$ cat config.mk
export PLATFORM = ihp-sg13g2
export DESIGN_NAME = seg_decoder
export DESIGN_NICKNAME = d
export VERILOG_FILES = /design/src/rtl/seg_decoder.sv
export SDC_FILE = /design/constraint.sdc
export NUM_CORES = 1
export LEC_CHECK = 0
export BUFFER_PORTS_ARGS = -buffer_cell sg13g2_buf_2
export CORE_AREA = 18 18 94 97
export CTS_CLUSTER_SIZE = 7
export DETAILED_ROUTE_END_ITERATION = 10
export DIE_AREA = 0 0 112 115
export GPL_TIMING_DRIVEN = 0
export PLACE_DENSITY_LB_ADDON = 0.1
export RECOVER_POWER = 50
export SETUP_SLACK_MARGIN = 0.05
export SLEW_MARGIN = 25
export SYNTH_ARGS = -nofsm -noshare
export SYNTH_HDL_FRONTEND = slang
export SYNTH_SLANG_ARGS = --single-unit
$ cat constraint.sdc
create_clock -name clk -period 1.55 [get_ports clk]
set_input_delay 0.155 -clock clk [delete_from_list [all_inputs] [get_ports clk]]
set_output_delay 0.155 -clock clk [all_outputs]
set_load 0.01 [all_outputs]
$ cat src/rtl/seg_decoder.sv
// seg_decoder: debounces an active-low 7-segment (+DP) bus and decodes each
// newly stable pattern into a hex digit, offered on a valid/ready output slot.
//
// Parameters
//   STABLE_CYCLES  consecutive identical samples needed to accept a pattern (1..255)
//
// Ports
//   clk        sole clock, rising edge
//   reset_n    asynchronous active-low reset
//   seg_in     [7] = DP off (1 = dark), [6:0] = segments g..a, active low
//   out_ready  consumer takes the current result when high with out_valid
//   out_valid  a result is held on out_val/out_dp/out_err
//   out_val    decoded hex digit
//   out_dp     1 = decimal point lit
//   out_err    1 = unrecognized pattern (only with SEG_DECODER_ERR_EN)
//   overrun    sticky: a result was dropped because the slot was occupied
//
// Build option
//   SEG_DECODER_ERR_EN  when defined, unrecognized non-blank patterns are
//                       reported with out_err=1; otherwise they are dropped
//                       silently and out_err is tied to 0.
module seg_decoder #(
  parameter int unsigned STABLE_CYCLES = 4
) (
  input  logic       clk,
  input  logic       reset_n,
  input  logic [7:0] seg_in,
  input  logic       out_ready,
  output logic       out_valid,
  output logic [3:0] out_val,
  output logic       out_dp,
  output logic       out_err,
  output logic       overrun
);

  localparam logic [7:0] STABLE_M1  = 8'(STABLE_CYCLES - 1);
  localparam logic [7:0] STABLE_MAX = 8'(STABLE_CYCLES);
  localparam logic [7:0] IDLE_PAT   = 8'hFF;

  // {hit, digit}; hit=0 for anything outside the hex glyph set
  function automatic logic [4:0] decode(input logic [6:0] s);
    case (s)
      7'h40:   decode = {1'b1, 4'h0};
      7'h79:   decode = {1'b1, 4'h1};
      7'h24:   decode = {1'b1, 4'h2};
      7'h30:   decode = {1'b1, 4'h3};
      7'h19:   decode = {1'b1, 4'h4};
      7'h12:   decode = {1'b1, 4'h5};
      7'h02:   decode = {1'b1, 4'h6};
      7'h78:   decode = {1'b1, 4'h7};
      7'h00:   decode = {1'b1, 4'h8};
      7'h10:   decode = {1'b1, 4'h9};
      7'h08:   decode = {1'b1, 4'hA};
      7'h03:   decode = {1'b1, 4'hB};
      7'h46:   decode = {1'b1, 4'hC};
      7'h21:   decode = {1'b1, 4'hD};
      7'h06:   decode = {1'b1, 4'hE};
      7'h0E:   decode = {1'b1, 4'hF};
      default: decode = 5'h00;
    endcase
  endfunction

  logic [7:0] cand, last, cnt;
  logic       stable, accept, blank, hit, produce, slot_free;
  logic [3:0] dval;

  always_comb begin
    stable    = 1'b0;
    accept    = 1'b0;
    blank     = 1'b0;
    hit       = 1'b0;
    dval      = 4'h0;
    produce   = 1'b0;
    slot_free = 1'b0;
    // With a one-sample window every sample is already "stable", so the
    // pattern is accepted on the edge that first sees it.
    if (STABLE_CYCLES == 1) stable = 1'b1;
    else                    stable = (seg_in == cand) && (cnt == STABLE_M1);
    // Comparing against last makes each held pattern fire exactly once.
    accept    = stable && (seg_in != last);
    blank     = (seg_in[6:0] == 7'h7F);
    {hit, dval} = decode(seg_in[6:0]);
`ifdef SEG_DECODER_ERR_EN
    produce   = accept && !blank;
`else
    produce   = accept && !blank && hit;
`endif
    slot_free = !out_valid || out_ready;
  end

  // Debounce state
  always_ff @(posedge clk or negedge reset_n) begin
    if (!reset_n) begin
      cand <= IDLE_PAT;
      cnt  <= 8'd0;
      last <= IDLE_PAT;
    end else begin
      if (seg_in != cand) begin
        cand <= seg_in;
        cnt  <= 8'd1;
      end else if (cnt < STABLE_MAX) begin
        cnt  <= cnt + 8'd1;
      end
      // Blanks and unrecognized patterns also update last, so a digit
      // repeated after a blank is reported again.
      if (accept) last <= seg_in;
    end
  end

  // Output slot
  always_ff @(posedge clk or negedge reset_n) begin
    if (!reset_n) begin
      out_valid <= 1'b0;
      out_val   <= 4'h0;
      out_dp    <= 1'b0;
      overrun   <= 1'b0;
    end else begin
      if (produce) begin
        if (slot_free) begin
          out_valid <= 1'b1;
          out_val   <= hit ? dval : 4'h0;
          out_dp    <= ~seg_in[7];
        end else begin
          overrun   <= 1'b1;
        end
      end else if (out_valid && out_ready) begin
        out_valid <= 1'b0;
      end
    end
  end

`ifdef SEG_DECODER_ERR_EN
  logic err_q;
  always_ff @(posedge clk or negedge reset_n) begin
    if (!reset_n)                err_q <= 1'b0;
    else if (produce && slot_free) err_q <= ~hit;
  end
  assign out_err = err_q;
`else
  assign out_err = 1'b0;
`endif

endmodule

==> impl_metrics.toml <==
[yosys]
synth_xor_area_share_pct = 9.257
syn_inst = 164
ys_ff_latch = 31
syn-cell-area_mm2 = 0.002979
synth_warnings = 1
synth_compound_area_share_pct = 5.784
postSynthAreaPerCell_um2 = 18.17
seq_area_frac_synth_pct = 50.98
synth_comb_area_leader = "simple AND/OR/NAND/NOR gates"
synth_nets = 175
synthSimpleGateAreaFrac_pct = 22.41
synthMuxAreaShare_pct = 3.045
synth.distinct_cells = 29

[timing]
drv_slew = 0
fmax_ghz = 0.7104
rsz0062_at_grt = "no"
finalSetupViolCount = 0
worstMarginPinSlew_ps = 246.0
relSlewSlack_pct = 90.19
fin_crit_sh_pct = 90.81
skew_ps = 3.778
drv_fanout = 0
hold_viol_final = 0
layout_min_cycle_time_ps = 1408

[floorplan]
boundaryPins = 19
die_h_um = 115
die_width_um = 112
core_mm2 = 0.005697
num_rows = 20
dieArea_mm2 = 0.01288
nWellTaps = 0
initial_utilization_pct = 52.29

[setup_path]
crit_chain = "buf_2, buf_8, buf_2, xor2_1, nand4_1, nor2_2, buf_2, nand2_2, buf_2, nor3_2, buf_8, mux2_1"
crit_path_start_kind = "primary input"
cpMaxStageDelayCell = "nand4_1"
cpPeakStageDelay_ps = 150
path_max_fanout = 8
r2r_setup_slack_ps = 170
crit_type = "primary input to register"
critPathMostFrequentCell = "buf_2"
cp_data_required_time_ps = 1650
path_buf_inv = 6
r2r-start = "cnt[4]"
r2r-end = "out_val[3]"
cpLargestDelayFamily = "buffers and inverters"
cp.arrival_ps = 1510
r2r_cells = 8
endpoint_kind = "register"

[grt]
grt_pass1_wl_um = 7704
grt_pass1_vias = 1297
grt_max_degree = 9
grt_overflow = 0
grtUsageTotal_pct = 5.647
grt_antenna_before_repair = 0

[layout]
fillCellCount = 307
drive_gt1_share_pct = 15.27
diodes = 0
fin_nets = 215
design_area_mm2 = 0.003357
syn2layout_area_growth_pct = 12.67

[detailed_routing]
ant_nets = 0
wl_metal4_um = 104
metal2Wirelength_um = 2429
drc_errors = 0
post_drt_wl_per_cell_um = 23.51
metal3WireLength_um = 2238
vias_per_cell = 6.133
wl_um = 4772
drt_iter0_drc = 64
num_vias = 1245
dr.max_layer_used = "Metal4"
firstDrtPassIters = 4

[pwr]
total_power_w = 0.001583
peakVddDrop_mv = 2.754
powerDensity_mw_per_mm2 = 471.7
leakage_nw = 163.9

[clock_network]
cts_max_path_buffers = 2
h-tree-depth = 3
insertion_delay_ps = 220
path_clk_slew_ps = 40
hold_buffers = 0
clock-root-buffer = "buf_4"
cts_tree = "done"
cts_sinks = 31
numCtsBuffers = 9

[hold_path]
hold_path_end = "last[2]"
hold_class = "primary input to register"
min_path_cells = 2
hold_start = "seg_in[2]"

[outcome]
status = "complete, no violations"

[placed_design]
gp_congestion = 0.4907
portBuffers = 13
dp_hpwl_um = 3767
placed_cell_area_mm2 = 0.003206

[job]
maxCapViolCount = 0
==> power by group <==
part / switching [W] / internal (W) / total (W)
Clock: 0.000178 / 0.000213 / 0.000392
Combinational: 0.0000589 / 0.0000490 / 0.000108
Sequential: 0.00000283 / 0.00108 / 0.00108
Total: 0.000240 / 0.00134 / 0.00158
==> metrics by stage <==
| stage | instances | utilization [%] | setup slack, ps | TNS, ps | hold WS (ps) |
|---|---|---|---|---|---|
| CTS | 203 | 59.14 | 71.38 | 0 | 75.75 |
| floorplan | 164 | - | 317.2 | 0 | 214.3 |
| finish | 203 | 58.92 | 142.4 | 0 | 80.63 |
| detailed placement | 192 | 56.27 | -297.4 | -3034 | 270.9 |
| global placement | 177 | 54.36 | 16.38 | 0 | 264.8 |
| global route | 203 | 58.92 | 57.62 | 0 | 61.15 |
==> layout make-up <==
cell class / instances / area (µm²) / share of cell area, %
flip-flops and latches: 31 / 1519 / 45.24
multi-input cells: 112 / 1207 / 35.95
repair buffers: 29 / 244.9 / 7.297
plain buffers: 11 / 194.1 / 5.784
clock buffers: 9 / 130.6 / 3.892
inverters: 9 / 48.99 / 1.459
tie cells: 1 / 7.258 / 0.2162
clock inverters: 1 / 5.443 / 0.1622
==> cell usage after synthesis (all sizes together) <==
| library cell | instances | area [µm²] |
|---|---|---|
| a21o | 2 | 25.40 |
| a21oi | 3 | 27.22 |
| a22oi | 1 | 10.85 |
| and2 | 6 | 54.43 |
| buf | 11 | 197.8 |
| dfrbpq | 31 | 1519 |
| inv | 9 | 48.99 |
| mux2 | 5 | 90.72 |
| nand2 | 16 | 119.8 |
| nand2b | 2 | 18.14 |
| nand3 | 6 | 54.43 |
| nand4 | 6 | 65.32 |
| nor2 | 7 | 54.43 |
| nor2b | 3 | 27.22 |
| nor3 | 4 | 43.55 |
| nor4 | 9 | 108.9 |
| o21ai | 12 | 108.9 |
| or2 | 6 | 54.43 |
| or3 | 3 | 38.10 |
| or4 | 2 | 29.03 |
| tielo | 1 | 7.258 |
| xnor2 | 9 | 130.6 |
| xor2 | 10 | 145.2 |
==> metal layers <==
metal | vias to the layer above | track usage (%)
Metal5 | - | 0
Metal3 | 21 | 9.111
Metal2 | 570 | 14.17
Metal4 | 0 | 0
Metal1 | 654 | -
==> repair_timing <==
item                       4_1_cts  5_1_grt
resized for setup                2        4
setup buffers                    1        0
setup endpoints to repair       11       11
pin swaps                        1        0
==> worst register-to-register path: cells and delay by family, from the launching register on <==
kind,cells,stage delay (ps)
AND/OR/NAND/NOR,4,580
buffers and inverters,2,230
flip-flops,1,190
multiplexers,1,150
AO/OA/AOI/OAI,1,120
==> sequential cells by signal, summed over array words and instances (netlist names) <==
register   count
last           8
out_val        4
out_dp         1
cnt            8
cand           8
out_valid      1
overrun        1
==> worst max path at each step <==
stage / from / to / slack [ps] / depth (start not counted)
after detailed placement: seg_in[1] / out_val[2] / -300 / 11
after global placement: seg_in[1] / out_dp / 20 / 8
after global routing: seg_in[3] / out_val[3] / 60 / 12
after floorplan: seg_in[5] / out_dp / 320 / 7
after CTS: seg_in[5] / last[3] / 70 / 12
final: seg_in[1] / out_val[3] / 140 / 12
==> layout by cell type, fill, tap and decap left out, drive strengths merged, types with 2 or more instances in the layout <==
cell    count
buf        49
dfrbpq     31
nand2      16
o21ai      12
inv        10
xor2       10
xnor2       9
nor4        9
nor2        7
nand4       6
or2         6
nand3       6
and2        6
mux2        5
nor3        4
nor2b       3
or3         3
a21oi       3
nand2b      2
or4         2
a21o        2
==> logic make-up (layout without fill, tap and decap cells) <==
family | count (synthesis) | after routing
simple gates | 70 | 70
flops | 31 | 31
buf+inv | 20 | 59
xor+xnor | 19 | 19
compound gates | 18 | 18
mux | 5 | 5
other cells | 1 | 1
Power figures use the tool's default switching activity.
